**src/rtl/seven_seg_scan_if.sv**
```systemverilog
// Display-side bundle for the seven-segment scan controller.
// Master drives load/value/blanking; slave returns scan outputs.
interface seven_seg_scan_if #(
    parameter int N_DIGITS = 4
);
    localparam int IW = (N_DIGITS > 1) ? $clog2(N_DIGITS) : 1;

    logic                    load;
    logic [4*N_DIGITS-1:0]   value;
    logic [N_DIGITS-1:0]     blank_mask;
    logic                    lzs;
    logic [3:0]              nibble;
    logic [N_DIGITS-1:0]     an;
    logic [IW-1:0]           digit_idx;
    logic                    frame_done;

    modport master (
        output load, value, blank_mask, lzs,
        input  nibble, an, digit_idx, frame_done
    );

    modport slave (
        input  load, value, blank_mask, lzs,
        output nibble, an, digit_idx, frame_done
    );
endinterface

```
**src/rtl/seven_seg_scan.sv**
```systemverilog
// Time-multiplexed scan controller for common-anode 7-seg digits.
// Values are double-buffered and swapped only at frame boundaries.
module seven_seg_scan #(
    parameter int N_DIGITS   = 4,
    parameter int ON_CYCLES  = 50000,
    parameter int GAP_CYCLES = 500
) (
    input  logic            clk,
    input  logic            rst,
    seven_seg_scan_if.slave bus
);
    localparam int VW   = 4 * N_DIGITS;
    localparam int IW   = (N_DIGITS > 1) ? $clog2(N_DIGITS) : 1;
    localparam int MAXC = (ON_CYCLES > GAP_CYCLES) ? ON_CYCLES : GAP_CYCLES;
    localparam int CW   = (MAXC > 1) ? $clog2(MAXC) : 1;

    localparam logic [CW-1:0] ON_LAST  = CW'(ON_CYCLES - 1);
    localparam logic [CW-1:0] GAP_LAST = CW'(GAP_CYCLES - 1);
    localparam logic [IW-1:0] IDX_LAST = IW'(N_DIGITS - 1);

    typedef enum logic {
        S_GAP = 1'b0,
        S_ON  = 1'b1
    } state_t;

    state_t              state_q, state_d;
    logic [CW-1:0]       cnt_q, cnt_d;
    logic [IW-1:0]       idx_q, idx_d;
    logic [VW-1:0]       shadow_q, shadow_d;
    logic [VW-1:0]       active_q, active_d;
    logic                pending_q, pending_d;
    logic [3:0]          nibble_q, nibble_d;
    logic [N_DIGITS-1:0] an_q, an_d;
    logic                frame_done_q, frame_done_d;

    logic                leave_on;
    logic                commit;
    logic [N_DIGITS-1:0] dark;

    // Phase sequencing: count out gap/on time, step digit on ON exit
    always_comb begin
        state_d  = state_q;
        cnt_d    = cnt_q + 1'b1;
        idx_d    = idx_q;
        leave_on = 1'b0;
        unique case (state_q)
            S_GAP: begin
                if (cnt_q == GAP_LAST) begin
                    state_d = S_ON;
                    cnt_d   = '0;
                end
            end
            S_ON: begin
                if (cnt_q == ON_LAST) begin
                    state_d  = S_GAP;
                    cnt_d    = '0;
                    leave_on = 1'b1;
                    if (idx_q == IDX_LAST) begin
                        idx_d = '0;
                    end else begin
                        idx_d = idx_q + 1'b1;
                    end
                end
            end
            default: begin
                state_d = S_GAP;
                cnt_d   = '0;
            end
        endcase
    end

    // Value buffering: capture loads, commit at end of the last digit
    always_comb begin
        commit    = leave_on && (idx_q == IDX_LAST) && pending_q;
        shadow_d  = shadow_q;
        pending_d = pending_q;
        active_d  = active_q;
        if (bus.load) begin
            shadow_d  = bus.value;
            pending_d = 1'b1;
        end
        if (commit) begin
            // A load landing on the commit edge is newer than shadow
            active_d  = bus.load ? bus.value : shadow_q;
            pending_d = 1'b0;
        end
    end

    // Per-digit darkness: explicit mask or leading-zero suppression
    always_comb begin
        dark = '0;
        for (int i = 0; i < N_DIGITS; i++) begin
            dark[i] = bus.blank_mask[i]
                    | (bus.lzs && (i != 0)
                       && ((active_q >> (4 * i)) == '0));
        end
    end

    // Next registered outputs: anode, decoder nibble, commit pulse
    always_comb begin
        an_d = '1;
        if ((state_d == S_ON) && !dark[idx_d]) begin
            an_d[idx_d] = 1'b0;
        end
        nibble_d = nibble_q;
        if (leave_on) begin
            nibble_d = active_d[4 * idx_d +: 4];
        end
        frame_done_d = commit;
    end

    // State and output registers with synchronous reset
    always_ff @(posedge clk) begin
        if (rst) begin
            state_q      <= S_GAP;
            cnt_q        <= '0;
            idx_q        <= '0;
            shadow_q     <= '0;
            active_q     <= '0;
            pending_q    <= 1'b0;
            nibble_q     <= '0;
            an_q         <= '1;
            frame_done_q <= 1'b0;
        end else begin
            state_q      <= state_d;
            cnt_q        <= cnt_d;
            idx_q        <= idx_d;
            shadow_q     <= shadow_d;
            active_q     <= active_d;
            pending_q    <= pending_d;
            nibble_q     <= nibble_d;
            an_q         <= an_d;
            frame_done_q <= frame_done_d;
        end
    end

    assign bus.nibble     = nibble_q;
    assign bus.an         = an_q;
    assign bus.digit_idx  = idx_q;
    assign bus.frame_done = frame_done_q;

endmodule
```
**src/flat_wrapper.sv**
```systemverilog
// flat-port wrapper written by rule: the top's interface ports become plain ports
module seven_seg_scan_flat 
#(
    parameter int N_DIGITS   = 4,
    parameter int ON_CYCLES  = 50000,
    parameter int GAP_CYCLES = 500
)
  (clk, rst, bus_load, bus_value, bus_blank_mask, bus_lzs, bus_nibble, bus_an, bus_digit_idx, bus_frame_done);
  seven_seg_scan_if #(.N_DIGITS(N_DIGITS)) bus_i ();
  input  logic clk;
  input  logic rst;
  input wire logic [$bits(bus_i.load)-1:0] bus_load;
  input wire logic [$bits(bus_i.value)-1:0] bus_value;
  input wire logic [$bits(bus_i.blank_mask)-1:0] bus_blank_mask;
  input wire logic [$bits(bus_i.lzs)-1:0] bus_lzs;
  output wire logic [$bits(bus_i.nibble)-1:0] bus_nibble;
  output wire logic [$bits(bus_i.an)-1:0] bus_an;
  output wire logic [$bits(bus_i.digit_idx)-1:0] bus_digit_idx;
  output wire logic [$bits(bus_i.frame_done)-1:0] bus_frame_done;
  assign bus_i.load = bus_load;
  assign bus_i.value = bus_value;
  assign bus_i.blank_mask = bus_blank_mask;
  assign bus_i.lzs = bus_lzs;
  assign bus_nibble = bus_i.nibble;
  assign bus_an = bus_i.an;
  assign bus_digit_idx = bus_i.digit_idx;
  assign bus_frame_done = bus_i.frame_done;
  seven_seg_scan #(.N_DIGITS(N_DIGITS), .ON_CYCLES(ON_CYCLES), .GAP_CYCLES(GAP_CYCLES)) u_core (.clk(clk), .rst(rst), .bus(bus_i));
endmodule
```
**config.mk**
```make
export PLATFORM = ihp-sg13g2
export DESIGN_NAME = seven_seg_scan_flat
export DESIGN_NICKNAME = d
export VERILOG_FILES = /design/src/rtl/seven_seg_scan_if.sv /design/src/rtl/seven_seg_scan.sv /design/src/flat_wrapper.sv
export SDC_FILE = /design/constraint.sdc
export NUM_CORES = 1
export LEC_CHECK = 0
export BUFFER_PORTS_ARGS = -buffer_cell sg13g2_buf_2
export CAP_MARGIN = 20
export CORE_MARGIN = 20
export CORE_UTILIZATION = 55
export DETAILED_ROUTE_END_ITERATION = 8
export MAX_ROUTING_LAYER = Metal4
export PLACE_DENSITY = 0.85
export SLEW_MARGIN = 20
export SYNTH_ARGS = -nofsm -noshare
export SYNTH_HDL_FRONTEND = slang
export SYNTH_SLANG_ARGS = --single-unit
```
**constraint.sdc**
```tcl
create_clock -name clk -period 1.42 [get_ports clk]
set_input_delay 0.071 -clock clk [delete_from_list [all_inputs] [get_ports clk]]
set_output_delay 0.071 -clock clk [all_outputs]
set_load 0.05 [all_outputs]
```
== After elaboration in Yosys (flattened, before gate mapping) ==
Cells that the tools add are included.
Storage, ports and cells
  bits in registers: 61
  input port bits: 24
  output and inout port bits: 11
  logic and storage cells: 53
Operators by class
  add/subtract/negate cells: 2
  magnitude comparators: 2
  equality and inequality tests: 3
  shifts and indexed selects: 1
  muxes and demuxes: 17
  bitwise logic cells: 6
  reductions and logical operators: 13
Operators with widths (count)
  $mux W16: 4
  $logic_not A16 Y1: 3
  $pmux W16 S2: 1
  $add A16 B1 Y16 const B: 1
  $eq A16 B16 Y1 const B: 1
  $eq A16 B9 Y1 const B: 1
  $shiftx A16 B5 Y4: 1
  $logic_and A1 B1 Y1: 7
  $mux W1: 6
  $mux W2: 3
  $not A4 Y4: 1
  $reduce_or A2 Y1: 2
  $lt A2 B3 Y1 const B: 1
  $or A1 B1 Y1: 3
  $add A2 B1 Y2 const B: 1
  $bmux W1 S2: 1
  $demux W1 S2: 1
  $eq A2 B2 Y1 const B: 1
  $ge A2 B1 Y1 const B: 1
  $not A1 Y1: 2
  $pmux W1 S2: 1
  $logic_not A1 Y1: 1

== Longest topological paths before layout ==
Gate-level depths: netlist (run 1).
  word-level depth: 10
  mapped depth: 7
  mapped depth without buffers: 5

== Worst setup path before layout (run 1) ==
No wires, ideal clock.
  kind: flip-flop to flip-flop
  from: register u_core.idx_q[0] (netlist: u_core.bus.digit_idx[0])
  to: register u_core.active_q[1]
  setup time: 0.126 ns
  data arrival time: 1.035 ns
  required time: 1.294 ns
  slack: 0.258 ns
  cell stages (with the launch flop): 8
  buffers on the path: 2
  period minus slack after synthesis: 1.162 ns
  path through: dfrbpq_1 -> and2_1 -> and2_1 -> and4_1 -> buf_8 -> buf_8 -> nand2_1 -> a21oi_1
Between the ends
  word-level cells in the longest chain between the ends: 4
RTL lines
  from (decl): line seven_seg_scan.sv:28  | logic [IW-1:0] idx_q, idx_d;
  from (signal assigned): line seven_seg_scan.sv:127  | idx_q <= idx_d;
  $eq A2 B2 Y1: line seven_seg_scan.sv:74  | commit = leave_on && (idx_q == IDX_LAST) && pending_q;
  $logic_and A1 B1 Y1 (2 in series): line seven_seg_scan.sv:74
  $mux W16: line seven_seg_scan.sv:82  | if (commit) begin
  to (signal assigned): line seven_seg_scan.sv:129  | active_q <= active_d;
  to (decl): line seven_seg_scan.sv:30  | logic [VW-1:0] active_q, active_d;
Every way passes these cells.
A chain may end at the register's enable or synchronous reset.

== Worst setup path after layout (run 1) ==
  from: register u_core.cnt_q[4]
  to: register u_core.active_q[9]
Between the ends
  word-level cells in the longest chain between the ends: 6
RTL lines
  from (decl): line seven_seg_scan.sv:27  | logic [CW-1:0] cnt_q, cnt_d;
  from (signal assigned): line seven_seg_scan.sv:126  | cnt_q <= cnt_d;
  $eq A16 B16 Y1: line seven_seg_scan.sv:54  | if (cnt_q == ON_LAST) begin
  $mux W1: line seven_seg_scan.sv:54
  $mux W1: line seven_seg_scan.sv:46  | unique case (state_q)
  $logic_and A1 B1 Y1 (2 in series): line seven_seg_scan.sv:74
  $mux W16: line seven_seg_scan.sv:82
Every way passes these cells.

==> impl_metrics.csv, run 1 <==
group,metric,value,unit
outcome,status,"finished with violations",
outcome,violations,"max-fanout violations",
detailed_routing,wl_metal2,4960,µm
timing,fin_crit,1.32,ns
synthesis,synth_most_common_cell,"dfrbpq_1",
timing,fin_crit_sh,93.3,%
clock_tree,cts_tree,"done",
cells_and_area,nets,431,
pwr,power.share.sequential,61.6,%
synthesis,synth_top_area_cell,"dfrbpq_1",
clock_tree,cts_resized,0,
cells_and_area,utilization,71.2,%
global_routing,grt_max_degree,17,
floorplan,die_area,19200,µm²
detailed_routing,totalWireLength,8850,µm
global_routing,grt.total_usage,9.28,%
floorplan,dieHeight,138,µm
synthesis,synth_top_area_share,56.1,%
timing,slew_headroom,90.0,%
cells_and_area,layout-drive-gt1-share,15.2,%
min_path,hold_start,"bus_load",
pwr,clkPwrFrac,34.6,%
clock_tree,clock-sinks,61,
global_routing,antenna_found_initial,0,
timing,whs,0.0171,ns
detailed_routing,drtIter0Drc,106,
floorplan,io_pins,35,
detailed_routing,drc,0,
min_path,hold_end,"u_core.pending_q",
synthesis,ys_ff_latch,61,
setup_path,crit_type,"reg2reg",
cells_and_area,n_fill_cell,421,
clock_tree,cts_made_buffers,17,
detailed_routing,post_drt_wl_per_cell,21.7,µm
synthesis,synth_cell_types,33,
detailed_routing,wl_metal4,242,µm
pwr,p_sw,0.553,mW
synthesis,yosysSeqAreaShare,56.1,%
setup_path,r2r_setup_slack,0.1,ns
synthesis,synth_common_cells,"dfrbpq_1, nand2_1, mux2_1",
floorplan,rows,25,
detailed_routing,ant_nets,0,
detailed_routing,vias,2219,
pwr,irDropWorstVdd,5.45,mV
job,max_cap_violations,0,
cells_and_area,fin_area,6580,µm²
timing,report.final.hold_viol_count,0,
timing,setup_slack,0.0955,ns
setup_path,critPathCaptureType,"flop",
timing,fanout_violations,1,
synthesis,synth_area_per_cell,19.0,µm²
pwr,leakage,205,nW
floorplan,start_util,57.6,%
setup_path,worstPathArrival,1.52,ns
detailed_routing,dr.pass1.iters,4,
setup_path,max_stage_delay,0.30,ns
min_path,hp-class,"in2reg",
synthesis,synthesis.area,5330,µm²
place,io_buffers,34,
detailed_routing,top_layer,"Metal4",
floorplan,core,9250,µm²
timing,fin_skew,0.00298,ns
floorplan,die_x,138,µm
timing,tightest_slew,0.252,ns
place,post_dp_cell_area,6060,µm²
place,dp_slack,0.0970,ns
timing,setup_viol,0,
global_routing,grt_pass1_vias,2336,
timing,max_freq,755,MHz
clock_tree,clk_latency,0.32,ns
setup_path,rr_startpoint,"u_core.cnt_q[4]",
cells_and_area,antenna_cells,0,
min_path,min_path_cells,3,
pwr,switching_share,14.5,%
setup_path,cpMaxStageDelayCell,"and4_1",
clock_tree,clk_pin_slew,0.03,ns
setup_path,start_kind,"flop",
synthesis,yosys_warnings,1,
cells_and_area,area_growth,23.6,%
floorplan,tapCellCount,0,
detailed_routing,wl_metal3,3650,µm
setup_path,r2r-end,"u_core.active_q[9]",
place,post-dp-hpwl,6740,µm
synthesis,synth_ff_type,"dfrbpq_1",
place,gp_congestion,0.611,
setup_path,worst-path-buf-inv,1,
clock_tree,clk_path_buf_depth,2,
clock_tree,h-tree-depth,4,
cells_and_area,multi_input_area,2150,µm²
setup_path,cp_data_required_time,1.61,ns
setup_path,path_cells,"nand2b_1 > nor4_2 > and4_1 > buf_1 > nand2_1 > a21oi_1",
global_routing,overflow,0,
setup_path,critPathMaxFanout,7,
detailed_routing,viasPerCell,5.44,
pwr,p_comb_share,3.9,%
setup_path,reg2regPathDepth,6,
timing,drv_slew,0,
clock_tree,root_buffer,"buf_4",
global_routing,grt_pass1_wl,14200,µm
setup_path,cp_top_family,"simple AND/OR/NAND/NOR gates",
timing,setup_tns,0,ns
synthesis,synthTopCellsByArea,"dfrbpq_1, mux2_1, nand2_1",
synthesis,synthCells,281,
pwr,internal_power,3.28,mW
cells_and_area,regArea,2990,µm²
pwr,p_per_area,582,nW/µm²
[timing repair]
action | CTS | global route
hold buffers | 6 | 0
endpoints found under the hold margin | 6 | 0
setup buffers | 0 | 2
setup endpoints to repair | 0 | 4
[stage by stage]
step | cells | total power, mW
6_report | 408 | 3.83
5_1_grt | 408 | 3.95
4_1_cts | 406 | 3.86
3_5_place_dp | 380 | 2.51
3_3_place_gp | 380 | 2.51
2_1_floorplan | 341 | 2.47
[power groups by stage]
stage / Sequential, mW / Combinational, mW / Clock, mW
after global routing: 2.36 / 0.163 / 1.42
final: 2.36 / 0.148 / 1.32
after floorplan: 2.38 / 0.0935 / 0
after CTS: 2.36 / 0.145 / 1.35
after detailed placement: 2.38 / 0.134 / 0
after global placement: 2.38 / 0.131 / 0
[state kept, by name, summed over array words and instances (netlist names)]
register               count
u_core.bus.digit_idx       2
u_core.cnt_q              16
u_core.state_q             1
u_core.pending_q           1
u_core.active_q           16
u_core.bus.an              4
u_core.bus.frame_done      1
u_core.shadow_q           16
u_core.bus.nibble          4
[worst max path at each step]
stage	startpoint	end	slack, ns	cells past startpoint
floorplan	u_core.bus.digit_idx[0]	u_core.active_q[1]	0.26	7
global placement	u_core.cnt_q[4]	u_core.bus.nibble[2]	0.19	5
detailed placement	u_core.cnt_q[4]	u_core.bus.nibble[2]	0.1	5
CTS	u_core.cnt_q[4]	u_core.bus.nibble[2]	0.08	5
global route	u_core.cnt_q[4]	u_core.active_q[5]	-0.01	6
finish	u_core.cnt_q[4]	u_core.active_q[9]	0.1	6
[routing by layer]
layer | up-vias | track usage [%]
Metal2 | 972 | 17.4
Metal4 | 0 | 0
Metal3 | 44 | 10.1
Metal1 | 1203 | -
Metal5 | - | -
[layout make-up]
type                       count  share of cell area (%)
timing repair buffer          61                    8.57
clock buffer                  17                    5.95
sequential                    61                    45.4
tie                           61                    6.72
multi-input combinational    199                    32.6
inverter                       6                   0.496
clock inverter                 3                   0.248
[worst reg2reg max path, delay by kind of cell (launching register included)]
family          cells  stage delay [ns]
buf+inv             1             0.18
compound gates      1             0.08
flops               1             0.23
simple gates        4             0.71
[cells by family after synthesis]
logic type	Yosys count	share of synthesized area [%]
other	1	0.136
AOI/OAI and AO/OA	32	6.06
buffers and inverters	20	3.44
muxes	26	8.92
xor gates and xnor gates	16	4.36
and+or+nand+nor	125	21.0
DFF	61	56.1
[placed cells by master, fill, tap and decap left out, types with 9 or more instances in the layout]
| cell | n |
|---|---|
| inv_1 | 9 |
| nand3_1 | 9 |
| xor2_1 | 11 |
| tiehi | 61 |
| nor2_1 | 19 |
| mux2_1 | 24 |
| buf_2 | 37 |
| buf_1 | 18 |
| a21oi_1 | 21 |
| dfrbpq_1 | 61 |
| buf_8 | 16 |
| nand2_1 | 38 |
| nor2b_1 | 21 |
Power figures use the tool's default switching activity.
==> run 2, diff against run 1 <==
BUFFER_PORTS_ARGS = unset   (was -buffer_cell sg13g2_buf_2)
DONT_BUFFER_PORTS = 1   (was unset)
GPL_TIMING_DRIVEN = 1   (was unset)
PLACE_DENSITY = 0.81   (was 0.85)
==> run 2 against run 1 <==
  * The run still ends with max-fanout violations unresolved
  * Count of clock-buffer cells in the layout did not move
  * Non-clock buffer count shrank 6
  * Clock power is essentially flat
  * Fmax shrank 1.4%
  * Critical path depth decreased by 1
  * Critical path type unchanged
  * Via count is 3.1% higher
  * Sequential share of layout area down 0.80 points
==> impl_metrics.csv, run 2 (same netlist as run 1, synthesis figures left out) <==
group,metric,value,unit
timing,report.final.hold_viol_count,0,
floorplan,core,9250,µm²
floorplan,start_util,57.6,%
outcome,status,"finished with violations",
setup_path,cp_data_required_time,1.60,ns
place,post-dp-hpwl,6190,µm
cells_and_area,final_cell_mix,"dfrbpq_1, tiehi, nand2_1",
clock_tree,h-tree-depth,4,
timing,setup_slack,0.0761,ns
min_path,hp-class,"in2reg",
job,max_cap_violations,0,
timing,setup_viol,0,
timing,fin_crit,1.34,ns
floorplan,die_x,138,µm
setup_path,worstPathArrival,1.52,ns
timing,setup_tns,0,ns
setup_path,crit_type,"reg2reg",
detailed_routing,vias,2287,
detailed_routing,viasPerCell,5.69,
clock_tree,clk_pin_slew,0.03,ns
timing,slew_headroom,89.6,%
global_routing,antenna_found_initial,0,
detailed_routing,post_drt_wl_per_cell,23.4,µm
detailed_routing,drc,0,
clock_tree,clk_latency,0.33,ns
timing,rsz0062_at_grt,"no",
place,post_dp_cell_area,5690,µm²
clock_tree,root_buffer,"buf_4",
detailed_routing,totalWireLength,9390,µm
cells_and_area,largestRegisters,"u_core.active_q: 16 flops, u_core.cnt_q: 16 flops, u_core.shadow_q: 16 flops",
detailed_routing,ant_nets,0,
cells_and_area,multi_input_area,2150,µm²
detailed_routing,drtIter0Drc,135,
setup_path,critPathMaxFanout,6,
floorplan,rows,25,
floorplan,dieHeight,138,µm
cells_and_area,utilization,72.4,%
clock_tree,cts_made_buffers,17,
pwr,irDropWorstVdd,5.52,mV
setup_path,start_kind,"flop",
cells_and_area,n_fill_cell,400,
timing,fin_skew,0.00518,ns
global_routing,overflow,0,
place,io_buffers,0,
global_routing,grt.total_usage,9.53,%
timing,tightest_slew,0.261,ns
floorplan,io_pins,35,
cells_and_area,antenna_cells,0,
global_routing,grt_pass1_vias,2328,
place,dp_slack,0.102,ns
timing,fin_crit_sh,94.6,%
place,gp_congestion,0.604,
cells_and_area,fin_area,6700,µm²
clock_tree,clk_path_buf_depth,2,
pwr,leakage,203,nW
timing,fanout_violations,1,
pwr,p_per_area,575,nW/µm²
cells_and_area,regArea,2990,µm²
floorplan,die_area,19200,µm²
cells_and_area,nets,425,
global_routing,grt_max_degree,52,
outcome,violations,"max-fanout violations",
timing,max_freq,744,MHz
floorplan,tapCellCount,0,
setup_path,critPathCaptureType,"flop",
cells_and_area,layout-drive-gt1-share,6.97,%
timing,drv_slew,0,
clock_tree,cts_tree,"done",
global_routing,grt_pass1_wl,14500,µm
detailed_routing,dr.pass1.iters,4,
clock_tree,clock-sinks,61,
cells_and_area,area_growth,25.8,%
## run 2: final timing paths
path                                    startpoint                 end  slack (ns)  cells past startpoint
worst max register to register     u_core.cnt_q[5]    u_core.cnt_q[15]        0.08                      5
worst max-delay path               u_core.cnt_q[5]    u_core.cnt_q[15]        0.08                      5
worst min register to register  u_core.active_q[2]  u_core.active_q[2]        0.30                      2
worst min-delay path                      bus_load  u_core.active_q[8]        0.02                      3
## run 2: final cells by class
class,instances,share of cell area (%)
sequential,61,44.6
multi-input combinational,199,32.1
timing repair buffer,55,10.2
tie,61,6.61
clock buffer,17,5.85
inverter,6,0.487
clock inverter,3,0.244
## run 2: what timing repair did
action	CTS	global route
hold buffers	30	0
endpoints found under the hold margin	57	0
setup buffers	0	4
setup endpoints to repair	0	16
resized for setup	0	0
## run 2: worst max-delay path: stages, from the launching register on
cell and delay (ns):
dfrbpq_1 0.25, nand4_1 0.26, nor3_2 0.22, nand4_1 0.19, xor2_1 0.14, nor3_1 0.13
## run 2: metal layers
layer / wire, µm / GRT usage, %
Metal5: 0 / -
Metal4: 234 / 0
Metal3: 4030 / 10.5
Metal2: 5120 / 17.8
## run 2: where the power goes
group / internal (mW) / total, mW / switching (mW)
logic: 0.100 / 0.173 / 0.0727
clock network: 0.853 / 1.32 / 0.469
registers: 2.35 / 2.36 / 0.0125
## run 2: through the flow
stage               power, mW  hold slack (ns)  cells
finish                   3.85           0.0239    402
global route             3.96           0.0257    402
CTS                      3.87          0.00625    387
detailed placement       2.47            0.147    337
global placement         2.47            0.147    337
floorplan                2.47            0.180    341
==> run 3, diff against run 2 <==
CORE_MARGIN = unset   (was 20)
==> run 3 against run 2 <==
  * The flow still finishes with violations (max-fanout violations)
  * Flip-flop and latch count is the same
  * Worst hold slack lost 0.019 ns
  * Total power grew 0.20%
  * Sequential power is essentially flat
  * Die area shrank 7.1%
  * Largest cell class unchanged
  * Combinational power shrank 3%
  * Setup slack gained 0.012 ns
  * Register-to-register slack gained 0.05 ns
  * Sequential share of layout area is the same
  * Critical path depth grew 3
  * Fmax grew 0.93%
  * Utilization is the same
==> impl_metrics.csv, run 3 (same netlist as run 1, synthesis figures left out) <==
group,metric,value,unit
global_routing,antenna_found_initial,0,
clock_tree,clk_latency,0.33,ns
place,gp_congestion,0.589,
pwr,clkPwrFrac,34.6,%
clock_tree,clk_pin_slew,0.03,ns
timing,fin_crit_sh,93.8,%
cells_and_area,multi_input_area,2150,µm²
detailed_routing,drc,0,
detailed_routing,ant_nets,0,
cells_and_area,n_fill_cell,403,
clock_tree,root_buffer,"buf_4",
setup_path,cpMaxStageDelayCell,"dlygate4sd3_1",
min_path,hp-class,"in2reg",
setup_path,r2r-end,"u_core.active_q[1]",
setup_path,max_stage_delay,0.36,ns
timing,rsz0062_at_grt,"no",
floorplan,dieHeight,133,µm
setup_path,cp_data_required_time,1.59,ns
timing,fanout_violations,1,
pwr,internal_power,3.30,mW
floorplan,die_area,17800,µm²
place,post-dp-hpwl,6150,µm
job,max_cap_violations,0,
clock_tree,cts_resized,0,
floorplan,rows,25,
timing,setup_slack,0.0885,ns
cells_and_area,regArea,2990,µm²
floorplan,tapCellCount,0,
detailed_routing,totalWireLength,9300,µm
floorplan,start_util,57.6,%
timing,fin_crit,1.33,ns
setup_path,start_kind,"input port",
setup_path,r2r_setup_slack,0.13,ns
place,io_buffers,0,
pwr,switching_share,14.7,%
cells_and_area,nets,427,
timing,max_freq,751,MHz
detailed_routing,vias,2288,
clock_tree,cts_made_buffers,17,
detailed_routing,drtIter0Drc,132,
timing,tightest_slew,0.243,ns
cells_and_area,area_growth,25.8,%
clock_tree,clk_path_buf_depth,2,
timing,slew_headroom,90.3,%
detailed_routing,dr.pass1.iters,4,
floorplan,core,9250,µm²
detailed_routing,post_drt_wl_per_cell,23.0,µm
setup_path,critPathMostFrequentCell,"buf_1",
detailed_routing,viasPerCell,5.66,
pwr,p_per_area,576,nW/µm²
timing,setup_viol,0,
min_path,hold_start,"bus_load",
floorplan,die_x,133,µm
timing,setup_tns,0,ns
global_routing,grt.total_usage,10.2,%
pwr,p_total,3.86,mW
cells_and_area,layout-drive-gt1-share,7.43,%
cells_and_area,instances_no_fill,404,
clock_tree,h-tree-depth,4,
min_path,hold_end,"u_core.shadow_q[2]",
pwr,p_comb_share,4.4,%
global_routing,grt_max_degree,54,
setup_path,rr_startpoint,"u_core.cnt_q[4]",
setup_path,critPathCaptureType,"flop",
global_routing,grt_pass1_wl,14500,µm
timing,report.final.hold_viol_count,0,
cells_and_area,final_cell_mix,"dfrbpq_1, tiehi, nand2_1",
timing,fin_skew,0.00457,ns
setup_path,crit_type,"in2reg",
floorplan,io_pins,35,
setup_path,critPathMaxFanout,8,
setup_path,worstPathArrival,1.50,ns
pwr,p_sw,0.567,mW
cells_and_area,antenna_cells,0,
place,dp.cells,340,
clock_tree,cts_tree,"done",
pwr,power.share.sequential,61.1,%
pwr,irDropWorstVdd,2.95,mV
min_path,min_path_cells,2,
global_routing,overflow,0,
pwr,leakage,204,nW
global_routing,grt_pass1_vias,2313,
timing,drv_slew,0,
place,dp_slack,0.105,ns
cells_and_area,largestRegisters,"u_core.active_q: 16 flops, u_core.cnt_q: 16 flops, u_core.shadow_q: 16 flops",
clock_tree,clock-sinks,61,
outcome,violations,"max-fanout violations",
setup_path,reg2regPathDepth,6,
outcome,status,"finished with violations",
setup_path,path_cells,"dlygate4sd3_1 > buf_1 > buf_1 > buf_1 > buf_1 > nand2b_1 > o21ai_1 > nand4_1",
-- run 3: cell types whose count changed in the layout (fill, tap and decap cells not counted), sizes merged --
cell / delta
buf: +4
dlygate4sd3: -2
-- run 3: power groups by stage --
| stage | clock network, mW | registers [mW] | logic [mW] |
|---|---|---|---|
| floorplan | 0 | 2.38 | 0.0935 |
| global placement | 0 | 2.38 | 0.0856 |
| detailed placement | 0 | 2.38 | 0.0869 |
| CTS | 1.36 | 2.36 | 0.157 |
| global route | 1.44 | 2.36 | 0.184 |
| finish | 1.33 | 2.36 | 0.168 |
-- run 3: worst max-delay path by stage --
| stage | start | to |
|---|---|---|
| 4_1_cts | rst | u_core.shadow_q[8] |
| 6_report | rst | u_core.bus.an[1] |
| 3_3_place_gp | u_core.cnt_q[0] | u_core.active_q[5] |
| 2_1_floorplan | u_core.bus.digit_idx[0] | u_core.active_q[1] |
| 3_5_place_dp | u_core.cnt_q[5] | u_core.cnt_q[15] |
| 5_1_grt | u_core.cnt_q[4] | u_core.active_q[1] |
-- run 3: timing repair --
| action | in CTS | in global routing |
|---|---|---|
| endpoints found under the hold margin | 58 | 0 |
| hold buffers | 28 | 0 |
| setup buffers | 0 | 6 |
| endpoints found under the setup margin | 0 | 4 |
-- run 3: cell type report --
type / instances / area share (%)
clock buffers: 17 / 5.85
clock inverters: 3 / 0.244
inverters: 6 / 0.487
multi-input cells: 199 / 32.1
flip-flops and latches: 61 / 44.6
tie cells: 61 / 6.61
repair buffers: 57 / 10.2
-- run 3: critical path, delay by kind of cell --
kind	cells	cell delay [ns]
simple gates	2	0.29
buf+inv	5	0.93
compound gates	1	0.21
-- run 3: through the flow --
step | instance area (µm²) | hold WS, ns | utilization (%)
2_1_floorplan | 5760 | 0.180 | -
3_3_place_gp | 5710 | 0.151 | 61.7
3_5_place_dp | 5710 | 0.151 | 61.7
4_1_cts | 6580 | 0.000250 | 71.1
5_1_grt | 6700 | 0.00142 | 72.4
6_report | 6700 | 0.00534 | 72.4
-- run 3: per-layer routing --
layer | global-route usage (%) | up-vias | wire, µm
Metal5 | - | - | 0
Metal4 | 0 | 0 | 283
Metal3 | 11.1 | 56 | 3870
Metal2 | 19.3 | 1035 | 5150
Metal1 | - | 1197 | -
